`src/rtl/bcd_up_counter_if.sv`:
```
// ---------------------------------------------------------------------------
// bcd_up_counter_if
// Bundles the counter's control inputs and display outputs so that the
// button/divider side and the counter can be connected as a single port.
//   i_tick_clk  : slow clock from the divider (asynchronous level)
//   i_btn_run   : one-cycle pulse, toggles RUN/STOP
//   i_btn_clear : one-cycle pulse, clears the count while stopped
//   o_bcd       : packed BCD count, digit 0 (ones) in bits [3:0]
//   o_running   : high while the counter is in RUN
//   o_wrap      : one-cycle pulse on roll-over from all 9s to 0
// Modports: master = stimulus/button side, slave = counter.
// ---------------------------------------------------------------------------
interface bcd_up_counter_if #(
    parameter int NUM_DIGITS = 4
);
    logic                    i_tick_clk;
    logic                    i_btn_run;
    logic                    i_btn_clear;
    logic [4*NUM_DIGITS-1:0] o_bcd;
    logic                    o_running;
    logic                    o_wrap;

    modport master (
        output i_tick_clk, i_btn_run, i_btn_clear,
        input  o_bcd, o_running, o_wrap
    );

    modport slave (
        input  i_tick_clk, i_btn_run, i_btn_clear,
        output o_bcd, o_running, o_wrap
    );
endinterface

```
`src/rtl/bcd_up_counter.sv`:
```
// ---------------------------------------------------------------------------
// bcd_up_counter
// Run/stop/clear multi-digit BCD up-counter advanced by rising edges of a
// slow divider clock. Everything runs in the i_clk domain; the slow clock is
// synchronised and edge-detected before it is used.
//   i_clk   : system clock
//   i_reset : asynchronous, active-high reset
//   bus     : bcd_up_counter_if.slave (tick input, buttons, count outputs)
// A slow-clock rising edge seen before i_clk edge k updates o_bcd at edge k+2.
// ---------------------------------------------------------------------------

// One BCD digit of the increment chain: passes the digit through without a
// carry-in, otherwise steps 0..9 and rolls 9 -> 0 with a carry-out.
module bcd_digit (
    input  logic [3:0] d,
    input  logic       cin,
    output logic [3:0] nxt,
    output logic       cout
);
    logic is_nine;
    assign is_nine = (d == 4'd9);
    assign cout    = cin & is_nine;
    assign nxt     = !cin   ? d :
                     is_nine ? 4'd0 : 4'(d + 4'd1);
endmodule

module bcd_up_counter #(
    parameter int NUM_DIGITS = 4
) (
    input  logic              i_clk,
    input  logic              i_reset,
    bcd_up_counter_if.slave   bus
);
    typedef enum logic [1:0] {
        STOP  = 2'd0,
        RUN   = 2'd1,
        CLEAR = 2'd2
    } state_t;

    state_t state;
    logic   running;
    logic   wrap;

    logic [NUM_DIGITS-1:0][3:0] bcd_q;
    logic [NUM_DIGITS-1:0][3:0] bcd_nxt;
    logic [NUM_DIGITS:0]        carry;

    // Slow-clock synchroniser: sync0/sync1 resolve metastability, sync2 holds
    // the previous synchronised level for rising-edge detection.
    logic sync0, sync1, sync2;
    logic tick;

    always_ff @(posedge i_clk or posedge i_reset) begin
        if (i_reset) begin
            sync0 <= 1'b0;
            sync1 <= 1'b0;
            sync2 <= 1'b0;
        end else begin
            sync0 <= bus.i_tick_clk;
            sync1 <= sync0;
            sync2 <= sync1;
        end
    end

    assign tick = sync1 & ~sync2;

    // Run/stop/clear control. o_running is registered alongside the state so
    // it always equals (state == RUN) with no combinational input path.
    always_ff @(posedge i_clk or posedge i_reset) begin
        if (i_reset) begin
            state   <= STOP;
            running <= 1'b0;
        end else begin
            case (state)
                STOP: begin
                    // Clear has priority over a simultaneous run pulse.
                    if (bus.i_btn_clear) begin
                        state   <= CLEAR;
                        running <= 1'b0;
                    end else if (bus.i_btn_run) begin
                        state   <= RUN;
                        running <= 1'b1;
                    end
                end
                RUN: begin
                    if (bus.i_btn_run) begin
                        state   <= STOP;
                        running <= 1'b0;
                    end
                end
                CLEAR: begin
                    state   <= STOP;
                    running <= 1'b0;
                end
                default: begin
                    state   <= STOP;
                    running <= 1'b0;
                end
            endcase
        end
    end

    // Ripple-carry BCD increment; digit 0 always receives the carry-in.
    assign carry[0] = 1'b1;

    for (genvar g = 0; g < NUM_DIGITS; g++) begin : g_digit
        bcd_digit u_digit (
            .d    (bcd_q[g]),
            .cin  (carry[g]),
            .nxt  (bcd_nxt[g]),
            .cout (carry[g+1])
        );
    end

    // Counting keys off the current state, so a tick on the edge that leaves
    // RUN is still counted and one on the edge that enters RUN is not.
    always_ff @(posedge i_clk or posedge i_reset) begin
        if (i_reset) begin
            bcd_q <= '0;
            wrap  <= 1'b0;
        end else begin
            wrap <= 1'b0;
            if (state == CLEAR) begin
                bcd_q <= '0;
            end else if (state == RUN && tick) begin
                bcd_q <= bcd_nxt;
                wrap  <= carry[NUM_DIGITS];
            end
        end
    end

    assign bus.o_bcd     = bcd_q;
    assign bus.o_running = running;
    assign bus.o_wrap    = wrap;
endmodule

```
`src/flat_wrapper.sv`:
```
// flat-port wrapper written by rule: the top's interface ports become plain ports
module bcd_up_counter_flat 
#(
    parameter int NUM_DIGITS = 4
)
  (i_clk, i_reset, bus_i_tick_clk, bus_i_btn_run, bus_i_btn_clear, bus_o_bcd, bus_o_running, bus_o_wrap);
  bcd_up_counter_if #(.NUM_DIGITS(NUM_DIGITS)) bus_i ();
  input  logic i_clk;
  input  logic i_reset;
  input wire logic [$bits(bus_i.i_tick_clk)-1:0] bus_i_tick_clk;
  input wire logic [$bits(bus_i.i_btn_run)-1:0] bus_i_btn_run;
  input wire logic [$bits(bus_i.i_btn_clear)-1:0] bus_i_btn_clear;
  output wire logic [$bits(bus_i.o_bcd)-1:0] bus_o_bcd;
  output wire logic [$bits(bus_i.o_running)-1:0] bus_o_running;
  output wire logic [$bits(bus_i.o_wrap)-1:0] bus_o_wrap;
  assign bus_i.i_tick_clk = bus_i_tick_clk;
  assign bus_i.i_btn_run = bus_i_btn_run;
  assign bus_i.i_btn_clear = bus_i_btn_clear;
  assign bus_o_bcd = bus_i.o_bcd;
  assign bus_o_running = bus_i.o_running;
  assign bus_o_wrap = bus_i.o_wrap;
  bcd_up_counter #(.NUM_DIGITS(NUM_DIGITS)) u_core (.i_clk(i_clk), .i_reset(i_reset), .bus(bus_i));
endmodule
```
`config.mk`:
```
export PLATFORM = asap7
export DESIGN_NAME = bcd_up_counter_flat
export DESIGN_NICKNAME = d
export VERILOG_FILES = /design/src/rtl/bcd_up_counter_if.sv /design/src/rtl/bcd_up_counter.sv /design/src/flat_wrapper.sv
export SDC_FILE = /design/constraint.sdc
export NUM_CORES = 1
export LEC_CHECK = 0
export BUFFER_PORTS_ARGS = -buffer_cell BUFx2_ASAP7_75t_R
export CORE_MARGIN = 3
export CORE_UTILIZATION = 44
export CORNER = TC
export CTS_CLUSTER_SIZE = 24
export DETAILED_ROUTE_END_ITERATION = 8
export GPL_TIMING_DRIVEN = 1
export HOLD_SLACK_MARGIN = 5.0
export PLACE_DENSITY_LB_ADDON = 0.3
export SLEW_MARGIN = 30
export SYNTH_ARGS = -nofsm -noshare
export SYNTH_HDL_FRONTEND = slang
export SYNTH_HIERARCHICAL = 1
export SYNTH_MINIMUM_KEEP_SIZE = 0
export SYNTH_SLANG_ARGS = --single-unit
```
`constraint.sdc`:
```
# times in ps, capacitances in fF
create_clock -name i_clk -period 970 [get_ports i_clk]
set_input_delay 194 -clock i_clk [delete_from_list [all_inputs] [get_ports i_clk]]
set_output_delay 194 -clock i_clk [all_outputs]
set_load 3 [all_outputs]
```
==> results of run 1 <==
==> placed cells by master (no fill, tap or decap) <==
cell type / Yosys / layout
BUFx2: 3 / 25
AO22x2: 20 / 20
TIEHIx1: 1 / 26
AND2x2: 20 / 20
AND3x1: 6 / 6
AOI211x1: 4 / 4
AND5x1: 5 / 5
BUFx8: 0 / 1
NAND2x1: 4 / 4
OA21x2: 1 / 1
INVx2: 1 / 1
INVx1: 35 / 35
XNOR2x2: 4 / 4
NOR2x1: 1 / 1
DFFASRHQNx1: 22 / 22
AO32x1: 16 / 16
AO21x1: 12 / 12
OA31x2: 1 / 1
XOR2x2: 4 / 4
==> report_power, final <==
group	total, mW	switching (mW)	internal [mW]
sequential	0.0179	0.00147	0.0165
clock	0.0151	0.00846	0.00666
combinational	0.00704	0.00504	0.00198
==> registers in the layout, summed over array words and instances (netlist names) <==
signal / flops
u_core/bus.o_wrap: 1
u_core/sync0: 1
u_core/sync1: 1
u_core/bus.o_bcd: 16
u_core/sync2: 1
u_core/state: 2
==> layer usage <==
metal  vias up  routed length (um)  share of wire (%)
M7           -                   0                  0
M6           0                   0                  0
M5           0                  13                2.9
M4          17                  47                 11
M3          88                 218                 49
M2         871                 168                 38
M1         641                   -                  -
==> logic make-up after synthesis <==
logic type                after synthesis
xor gates and xnor gates                8
other                                   1
AOI/OAI and AO/OA                      54
buffers and inverters                  43
DFF                                    22
and+or+nand+nor                        36
==> synthesized netlist by cell type, types with 4 or more instances <==
cell type / n
AND2x2: 20
AND5x1: 5
XOR2x2: 4
AND3x1: 6
DFFASRHQNx1: 22
AO22x2: 20
XNOR2x2: 4
NAND2x1: 4
AOI211x1: 4
AO32x1: 16
AO21x1: 12
INVx1: 35
==> stage by stage <==
stage / power (mW) / instances
floorplan: 0.02511 / 189
global placement: 0.02553 / 254
detailed placement: 0.02555 / 254
CTS: 0.04035 / 258
global route: 0.04172 / 258
finish: 0.04009 / 258
==> cell type report <==
type	count	area, um2	area share (%)
multi-input combinational	98	11.43	44.04
inverter	36	1.589	6.124
clock buffer	4	0.3937	1.517
sequential	22	8.340	32.13
tie	26	1.137	4.382
tap	50	1.458	5.618
timing repair buffer	22	1.604	6.180
==> worst max-delay path by stage <==
stage | startpoint | end | slack (ps)
6_report | u_core/bus.o_bcd[1]$_DFFE_PP0P_ | u_core/bus.o_bcd[15]$_DFFE_PP0P_ | 528
5_1_grt | u_core/bus.o_bcd[1]$_DFFE_PP0P_ | u_core/bus.o_bcd[15]$_DFFE_PP0P_ | 514
4_1_cts | u_core/bus.o_bcd[1]$_DFFE_PP0P_ | u_core/bus.o_bcd[15]$_DFFE_PP0P_ | 526
3_5_place_dp | u_core/bus.o_bcd[1]$_DFFE_PP0P_ | u_core/bus.o_bcd[15]$_DFFE_PP0P_ | 533
3_3_place_gp | u_core/bus.o_bcd[1]$_DFFE_PP0P_ | u_core/bus.o_bcd[15]$_DFFE_PP0P_ | 540
2_1_floorplan | u_core/bus.o_bcd[2]$_DFFE_PP0P_ | u_core/bus.o_bcd[15]$_DFFE_PP0P_ | 538
==> summary.txt, run 1 <==
Critical path
  – Arrival @ worst endpoint: between 400 and 500 ps
  – CP Depth: 12
  – Crit Path Max Fanout: 8
  – Reg2reg end: u_core/bus.o_bcd[15]$_DFFE_PP0P_
  – Worst EP required: 1005 ps
  – Worst path slowest cell: DFFASRHQNx1
  – Most used cell, CP: AND5x1
  – Crit path max-delay family: simple AND/OR/NAND/NOR gates
  – Max incr delay on CP: 61 ps
  – WS Path Type: flip-flop to flip-flop
  – R2r startpoint: u_core/bus.o_bcd[1]$_DFFE_PP0P_
  – CP Cell Sequence: INVx1 -> INVx1 -> AND5x1 -> AND5x1 -> AND5x1 -> AND3x1 -> AND2x2 -> AO21x1 -> AO22x2 -> AND2x2 -> AO32x1 -> AO22x2
  – Startpoint types: flip-flop
  – Crit end category: flip-flop
  – Reg2Reg Depth: 12
  – CP bufs+invs: 2
  – Worst R2R Setup Slack: 528 ps

Timing
  – Worst setup slack after layout: ~530 ps
  – RSZ-0062 raised after global routing: false
  – Final slew viol count: 0
  – Final setup vio count: 0
  – Slew headroom: between 40% and 50%
  – Final period utilization: 45.59%
  – Fmax: 2261 MHz
  – Layout Skew: 4.715 ps
  – Final hold violations: 0
  – Minimum clock period: roughly 440 ps
  – Setup_tns: 0 ps
  – Worst Hold Slack: 45.39 ps
  – Worst-margin pin slew: 191.8 ps

Route
  – Routed len/inst: 1.733 um
  – Initial DRC count: 78
  – Via count: 1617
  – Drc violations: 0
  – 1st-pass router iterations: 2
  – WL final: between 400 and 500 um
  – DRT antenna net count: 0
  – Vias per Instance: between 6 and 7

Place
  – GP Congestion: 0.4909
  – Placed inst area: 25.56 um2
  – IO buf count: 22
  – Worst slack, placed: around 530 ps
  – Dpl hpwl: 313.3 um

Synthesis
  – FFs w/ async S/R, synth: 100.0%
  – Top cells by area, synth: DFFASRHQNx1 (38%), AO22x2 (13%), AO32x1 (8.4%)
  – Cell count after synthesis: 164
  – Synth top area share: 37.71%
  – Dominant cell type by area after synthesis: DFFASRHQNx1
  – Simple-gate area share of the yosys netlist: 14.90%
  – Post-synthesis cell area: ~22 um2
  – Adder and majority gate portion of the synthesized area: 0%
  – Number of distinct library cells after synthesis: 21
  – Ys flop type: DFFASRHQNx1
  – Largest family of logic cells by synthesized area: compound AO/OA/AOI/OAI gates
  – Compound-Gate Fraction of Synth Area: 30.98%
  – FF+latch count, synth: 22
  – Number of synthesis warnings: 37
  – Syn Area/Cell: 0.1349 um2
  – Sequential fraction of the synthesis area: 37.71%
  – XOR/XNOR Fraction of Synth Area: 5.801%

GRT
  – Gr busiest metal: M2
  – GRT Total Usage: 3.295%
  – Routing usage on M2: under 10%
  – Number of global-route vias before repair: 1445
  – Largest net degree at the start of global routing: 23
  – M4 GRT Util: 1.532%
  – GRT overflow: 0
  – M3 usage: 6.498%
  – Global-route wire length before repair: 734 um

Floorplan
  – Core area: 47.39 um2
  – IO Pins: 23
  – Initial cell density of the core: 46.68%
  – DIE AREA: approximately 170 um2
  – Die width: 13.09 um
  – Die Y: 13.09 um
  – Std cell rows: 25

Hold path
  – WHS Endpoint: u_core/sync1$_DFF_PP0_
  – Worst Hold Depth: 1
  – Hold wc startpoint: u_core/sync0$_DFF_PP0_
  – Hold Crit Class: flip-flop to flip-flop

Clock network
  – Skew-Pair Late Insertion Delay: just under 50 ps
  – TritonCTS Sinks: 22
  – Root buf cell: BUFx2
  – Postcts setup bufs: 0
  – CTS Buf Count: 3
  – Cts repair resizes: 0
  – Cts hold-fix bufs: 0
  – Max Buffers Root-to-Sink: 2
  – H-tree levels: 1
  – Clock transition at path regs: approximately 40 ps
  – CTS tree: built

Power and ir drop
  – Pwr Density: 1545 nW/um2
  – Leak: ~21 nW
  – Peak VDD IR: 0.0003597 V

Final layout
  – Layout cell share with drive strength beyond 1: 37.02%
  – Layout Nets: 214
  – Ant. Diodes: 0
  – Util after Layout: 54.77%
  – Layout area overhead: 17.34%
  – Fillers: approximately 280
  – Fin area: approximately 26 um2

Run status
  – Run status: finished clean

Flow run
  – Max-cap violation count: 0
No activity file was read; power rests on OpenSTA's default activity.
==> run 2, diff against run 1 <==
==> constraint.sdc (replaced) <==
# times in ps, capacitances in fF
create_clock -name i_clk -period 363 [get_ports i_clk]
set_input_delay 72.6 -clock i_clk [delete_from_list [all_inputs] [get_ports i_clk]]
set_output_delay 72.6 -clock i_clk [all_outputs]
set_load 3 [all_outputs]
==> run 2 against run 1 <==
Compared with the run above:
- register-to-register slack got worse by 530 ps
- largest cell class unchanged
- first-iteration DRC count is 19% lower
- cell count rose by 7.0%
- critical path type unchanged
- clock power rose by 120%
- largest power group unchanged
- power rose to 2.5 times the previous value
- via count up 5.5%
==> summary.txt, run 2 (synthesis results as in run 1) <==
Timing
  – Worst Hold Slack: 14.59 ps (-30.81 ps)
  – Setup_tns: 0 ps (unchanged)
  – Worst-margin pin slew: 187.1 ps (-4.681 ps)
  – Final period utilization: 99.92% (+54 points)
  – Final slew viol count: 0 (unchanged)
  – Slew headroom: 41.52% (+1.5 points)
  – Fmax: 2757 MHz (+22%)
  – Layout Skew: 4.716 ps (+0.001540 ps)
  – Final hold violations: 0 (unchanged)
  – Minimum clock period: 362.7 ps (-79.55 ps)
  – RSZ-0062 raised after global routing: true
  – Final setup vio count: 0 (unchanged)

Route
  – Top Layer Used: M5
  – Drc violations: 0 (unchanged)
  – Via count: 1706 (+5.5%)
  – 1st-pass router iterations: 4 (+2)
  – WL final: 464 um (+3.8%)
  – Initial DRC count: 63 (-19%)
  – M3 routed WL: 217 um (-0.46%)
  – M2 WL: 171 um (+1.8%)
  – Routed len/inst: 1.681 um (-3.0%)
  – M4 wire len: 58 um (+23%)
  – DRT antenna net count: 0 (unchanged)
  – Vias per Instance: 6.181 (-1.4%)

Place
  – IO buf count: 22 (unchanged)
  – GP Congestion: 0.4892 (-0.35%)
  – Dpl hpwl: 337.2 um (+7.6%)

Critical path
  – WS Path Type: flip-flop to flip-flop
  – Crit end category: flip-flop
  – Arrival @ worst endpoint: 397 ps (-80 ps)
  – Startpoint types: flip-flop
  – Crit Path Max Fanout: 2 (-6)
  – Worst EP required: 398 ps (-607 ps)

Floorplan
  – Std cell rows: 25 (unchanged)
  – IO Pins: 23 (unchanged)
  – DIE AREA: 171.3 um2 (unchanged)
  – Die Y: 13.09 um (unchanged)
  – Core area: 47.39 um2 (unchanged)
  – Initial cell density of the core: 46.68% (unchanged)
  – Die width: 13.09 um (unchanged)

Hold path
  – Hold Crit Class: input port to flip-flop

Power and ir drop
  – Leak: 24.86 nW (+18%)
  – Peak VDD IR: 0.001223 V (+240%)
  – Pwr Density: 3630 nW/um2 (+130%)

Final layout
  – Leading cell type in the layout, fill and taps excluded: INVx1
  – Most frequent cells in the layout: INVx1 (29), TIEHIx1 (26), BUFx2 (25), DFFASRHQNx1 (22)
  – Layout cell share with drive strength beyond 1: 46.02% (+9.0 points)
  – Ant. Diodes: 0 (unchanged)
  – Layout Nets: 232 (+8.4%)
  – Number of flip-flops in the largest register: 16 (unchanged)
  – Layout area overhead: 26.76%

GRT
  – GRT Total Usage: 3.392% (+0.097 points)
  – GRT overflow: 0 (unchanged)
  – Number of global-route vias before repair: 1521 (+5.3%)
  – Global-route wire length before repair: 754 um (+2.7%)
  – Largest net degree at the start of global routing: 23 (unchanged)

Clock network
  – Cts hold-fix bufs: 0 (unchanged)
  – TritonCTS Sinks: 22 (unchanged)
  – Cts repair resizes: 0 (unchanged)
  – H-tree levels: 1 (unchanged)
  – Clock transition at path regs: 42 ps (+2 ps)
  – CTS Buf Count: 3 (unchanged)
  – Skew-Pair Late Insertion Delay: 50 ps (about the same)
  – CTS tree: built
  – Root buf cell: BUFx2
  – Max Buffers Root-to-Sink: 2 (unchanged)

Run status
  – Run status: finished clean

Flow run
  – Max-cap violation count: 0 (unchanged)
run 2: path summary, 6_finish.rpt:
path | to | cells after the start | slack (ps) | startpoint
max | u_core/bus.o_bcd[15]$_DFFE_PP0P_ | 12 | 0.3 | u_core/bus.o_bcd[1]$_DFFE_PP0P_
min | u_core/sync0$_DFF_PP0_ | 1 | 15 | bus_i_tick_clk
max reg2reg | u_core/bus.o_bcd[15]$_DFFE_PP0P_ | 12 | 0.3 | u_core/bus.o_bcd[1]$_DFFE_PP0P_
min reg2reg | u_core/sync1$_DFF_PP0_ | 1 | 48 | u_core/sync0$_DFF_PP0_
max in group asynchronous | u_core/bus.o_bcd[10]$_DFFE_PP0P_ | 2 | 266 | i_reset
min in group asynchronous | u_core/bus.o_bcd[13]$_DFFE_PP0P_ | 2 | 62 | i_reset
run 2: layout make-up:
| type | instances | area [um2] |
|---|---|---|
| clock buffers | 3 | 0.2187 |
| inverters | 36 | 1.677 |
| fillers | 266 | 19.35 |
| tie cells | 26 | 1.137 |
| multi-input cells | 98 | 11.96 |
| well taps | 50 | 1.458 |
| repair buffers | 40 | 3.178 |
| clock inverters | 1 | 0.07290 |
| flip-flops and latches | 22 | 8.340 |
run 2: critical path, cell delays in order, from the launching register on:
cell	delay, ps
DFFASRHQNx1	66
INVx2	11
INVx2	10
AND5x2	38
AND5x2	35
AND5x2	38
AND3x1	29
AND2x2	21
AO21x1	14
AO22x2	22
AND2x2	19
AO32x1	23
AO22x2	21
run 2: per-stage QoR:
step                      area (um2)  setup slack [ps]  power, mW  instances  util (%)
final                          28.04            0.2765     0.1018        276     59.17
after global routing           28.04            -8.863     0.1067        276     59.17
after CTS                      28.04             1.456     0.1022        276     59.17
after detailed placement       27.57            -1.944    0.06983        270     58.18
after global placement         27.57             2.046    0.06988        270     58.18
after floorplan                23.82            -28.95    0.06733        189         -
run 2: timing repair:
action,4_1_cts,5_1_grt
pin swaps,2,0
setup endpoints to repair,1,1
setup buffers,2,0
run 2: where the power goes:
group          switching [mW]  internal, mW
Sequential            0.00202        0.0440
Clock                  0.0239       0.00978
Combinational          0.0156       0.00648
run 2: metal layers:
layer	track usage, %	vias to the layer above
M4	1.720	18
M5	0.8391	0
M7	0	-
M3	6.588	104
M6	0	0
M2	7.328	907
M1	-	677
==> run 3, diff against run 2 <==
--- a/config.mk
+++ b/config.mk
@@ -5,6 +5,7 @@
 export SDC_FILE = /design/constraint.sdc
 export NUM_CORES = 1
 export LEC_CHECK = 0
+export ABC_AREA = 1
 export BUFFER_PORTS_ARGS = -buffer_cell BUFx2_ASAP7_75t_R
 export CORE_MARGIN = 3
 export CORE_UTILIZATION = 44
@@ -13,7 +14,7 @@
 export DETAILED_ROUTE_END_ITERATION = 8
 export GPL_TIMING_DRIVEN = 1
 export HOLD_SLACK_MARGIN = 5.0
-export PLACE_DENSITY_LB_ADDON = 0.3
+export PLACE_DENSITY = 0.68
 export SLEW_MARGIN = 30
 export SYNTH_ARGS = -nofsm -noshare
 export SYNTH_HDL_FRONTEND = slang
==> run 3 against run 2 <==
Compared with the run above:
- critical path type unchanged
- worst hold slack gained 1.6 ps
- largest cell class unchanged
- first-iteration DRC count shrank 7.9%
- via count decreased by 13%
- sequential share of layout area down 0.28 points
- critical endpoint unchanged
==> summary.txt, run 3 <==
Run status
  – Run status: finished clean

Route
  – Initial DRC count: 58 (-7.9%)
  – Drc violations: 0 (unchanged)
  – Top Layer Used: M5
  – Via count: 1492 (-13%)
  – Routed len/inst: 1.558 um (-7.3%)
  – M2 WL: 146 um (-15%)
  – WL final: 427 um (-8.0%)
  – M4 wire len: 29 um (-50%)
  – DRT antenna net count: 0 (unchanged)
  – M3 routed WL: 238 um (+9.7%)
  – 1st-pass router iterations: 5 (+1)
  – Vias per Instance: 5.445 (-12%)

Synthesis
  – Sequential fraction of the synthesis area: 36.55% (-1.2 points)
  – Number of distinct library cells after synthesis: 18 (-14%)
  – Post-synthesis cell area: 22.82 um2 (+3.2%)
  – Top cells by area, synth: DFFASRHQNx1 (37%), NAND3x1 (11%), OAI21x1 (11%)
  – FF+latch count, synth: 22 (unchanged)
  – Synth top area share: 36.55% (-1.2 points)
  – Syn Area/Cell: 0.1417 um2 (+5.1%)
  – FFs w/ async S/R, synth: 100.0% (unchanged)
  – Number of synthesis warnings: 37 (unchanged)
  – Ys flop type: DFFASRHQNx1
  – Cell count after synthesis: 161 (-1.8%)
  – Post-synth top cells: INVx1 (33), DFFASRHQNx1 (22), OAI21x1 (21), NAND3x1 (16), NOR2x1 (13)
  – Most numerous cell in the Yosys netlist: INVx1
  – Dominant cell type by area after synthesis: DFFASRHQNx1

GRT
  – Global-route wire length before repair: 672 um (-11%)
  – Number of global-route vias before repair: 1429 (-6.0%)
  – GRT Total Usage: 2.897% (-0.50 points)
  – GRT overflow: 0 (unchanged)
  – Largest net degree at the start of global routing: 23 (unchanged)

Clock network
  – Clock transition at path regs: 40 ps (about the same)
  – Cts hold-fix bufs: 0 (unchanged)
  – Cts repair resizes: 0 (unchanged)
  – Root buf cell: BUFx2
  – Max Buffers Root-to-Sink: 2 (unchanged)
  – Skew-Pair Late Insertion Delay: 49 ps (about the same)
  – CTS Buf Count: 3 (unchanged)
  – CTS tree: built
  – H-tree levels: 1 (unchanged)
  – TritonCTS Sinks: 22 (unchanged)

Floorplan
  – IO Pins: 23 (unchanged)
  – Die width: 13.20 um (+0.86%)
  – Core area: 48.11 um2 (+1.5%)
  – Std cell rows: 25 (unchanged)
  – Die Y: 13.20 um (+0.86%)
  – Initial cell density of the core: 47.42% (+0.75 points)
  – DIE AREA: 174.3 um2 (+1.7%)

Critical path
  – Worst R2R Setup Slack: 16 ps (+16 ps)
  – Startpoint types: flip-flop
  – Worst EP required: 393 ps (-5 ps)
  – Arrival @ worst endpoint: 377 ps (-21 ps)
  – Crit Path Max Fanout: 5 (+3)
  – Crit end category: flip-flop
  – Reg2reg end: u_core/bus.o_bcd[15]$_DFFE_PP0P_
  – WS Path Type: flip-flop to flip-flop
  – R2r startpoint: u_core/bus.o_bcd[2]$_DFFE_PP0P_
  – Reg2Reg Depth: 14 (+2)

Place
  – Placed inst area: 26.61 um2 (-3.5%)
  – IO buf count: 22 (unchanged)
  – GP Congestion: 0.4911 (+0.39%)
  – Dpl hpwl: 326.8 um (-3.1%)
  – Post-Place Cells: 254 (-5.9%)
  – Worst slack, placed: 2.117 ps (+4.060 ps)

Timing
  – Final slew viol count: 0 (unchanged)
  – Minimum clock period: 346.8 ps (-15.90 ps)
  – Setup_tns: 0 ps (unchanged)
  – Layout Skew: 4.507 ps (-0.2092 ps)
  – Final setup vio count: 0 (unchanged)
  – Final hold violations: 0 (unchanged)
  – Slew headroom: 39.17% (-2.4 points)
  – Worst-margin pin slew: 194.6 ps (+7.525 ps)
  – RSZ-0062 raised after global routing: false
  – Worst setup slack after layout: 16.18 ps (+15.90 ps)
  – Fmax: 2883 MHz (+4.6%)
  – Final period utilization: 95.54% (-4.4 points)

Final layout
  – Register area: 8.340 um2 (unchanged)
  – Ant. Diodes: 0 (unchanged)
  – Leading cell type in the layout, fill and taps excluded: INVx1
  – Layout Nets: 230 (-0.86%)
  – Final non-filler cell total: 274 (-0.72%)
  – Area of the multi-input gates: 12.36 um2 (+3.4%)
  – Layout area overhead: 24.02%
  – Fillers: 275 (+3.4%)
  – Fin area: 28.30 um2 (+0.94%)
  – Number of flip-flops in the largest register: 16 (unchanged)
  – Layout cell share with drive strength beyond 1: 36.16% (-9.9 points)
  – Most frequent cells in the layout: INVx1 (30), BUFx2 (25), TIEHIx1 (24), DFFASRHQNx1 (22), OAI21x1 (21)

Hold path
  – WHS Endpoint: u_core/sync0$_DFF_PP0_
  – Hold wc startpoint: bus_i_tick_clk
  – Worst Hold Depth: 1 (unchanged)
  – Hold Crit Class: input port to flip-flop

Power and ir drop
  – Peak VDD IR: 0.001177 V (-3.8%)
  – Pwr Density: 3726 nW/um2 (+2.7%)
  – Leak: 24.22 nW (-2.6%)

Flow run
  – Max-cap violation count: 0 (unchanged)
run 3: final cells by class:
| type | instances | area share, % |
|---|---|---|
| multi-input combinational | 99 | 43.69 |
| sequential | 22 | 29.47 |
| timing repair buffer | 39 | 10.92 |
| inverter | 36 | 6.028 |
| tap | 50 | 5.152 |
| tie | 24 | 3.709 |
| clock buffer | 3 | 0.7728 |
| clock inverter | 1 | 0.2576 |
run 3: per-layer routing:
layer,global-route usage (%),vias to the layer above
M3,6.388,56
M4,1.208,20
M7,0,-
M2,5.565,823
M5,0.7278,0
M6,0,0
M1,-,593
run 3: worst max-delay path, cell delays in order (launching register included):
cell,delay (ps)
DFFASRHQNx1,72
INVx2,21
NOR2x2,16
NAND2x2,14
NOR2x2,20
NAND2x2,21
NOR2x2,20
NAND2x2,20
NOR2x2,21
NAND2x2,23
BUFx3,24
OAI21x1,10
AOI21x1,16
NAND3x1,14
OAI21x1,12
run 3: report_power, final:
part           internal [mW]  switching (mW)
combinational        0.00610          0.0188
clock                0.00978          0.0235
sequential            0.0443         0.00297
run 3: timing repair:
action                                  in CTS  in global routing
pin swaps                                    0                  5
gates cloned                                 0                  0
endpoints found under the setup margin       2                  3
setup buffers                                2                 14
run 3: cell families (layout without fill, tap and decap cells):
logic type                after synthesis  after routing  synth area share, %
buffers and inverters                  39             79                9.073
other                                   1             24               0.1917
and+or+nand+nor                        61             61                33.61
DFF                                    22             22                36.55
AOI/OAI and AO/OA                      30             30                14.95
xor gates and xnor gates                8              8                5.623
run 3: metrics by stage:
stage	hold slack, ps	total power, mW	utilization, %
6_report	16.18	0.1054	58.82
5_1_grt	14.06	0.1091	58.82
4_1_cts	15.89	0.1052	56.27
3_3_place_gp	47.88	0.07296	55.30
3_5_place_dp	48.98	0.07336	55.30
2_1_floorplan	46.63	0.07124	-
run 3: worst max path at each step:
stage | startpoint | end | cells past startpoint
5_1_grt | u_core/bus.o_bcd[1]$_DFFE_PP0P_ | u_core/bus.o_bcd[15]$_DFFE_PP0P_ | 14
3_3_place_gp | u_core/bus.o_bcd[1]$_DFFE_PP0P_ | u_core/bus.o_bcd[15]$_DFFE_PP0P_ | 14
2_1_floorplan | u_core/bus.o_bcd[1]$_DFFE_PP0P_ | u_core/bus.o_bcd[13]$_DFFE_PP0P_ | 13
3_5_place_dp | u_core/bus.o_bcd[1]$_DFFE_PP0P_ | u_core/bus.o_bcd[15]$_DFFE_PP0P_ | 14
6_report | u_core/bus.o_bcd[2]$_DFFE_PP0P_ | u_core/bus.o_bcd[15]$_DFFE_PP0P_ | 14
4_1_cts | u_core/bus.o_bcd[1]$_DFFE_PP0P_ | u_core/bus.o_bcd[15]$_DFFE_PP0P_ | 14
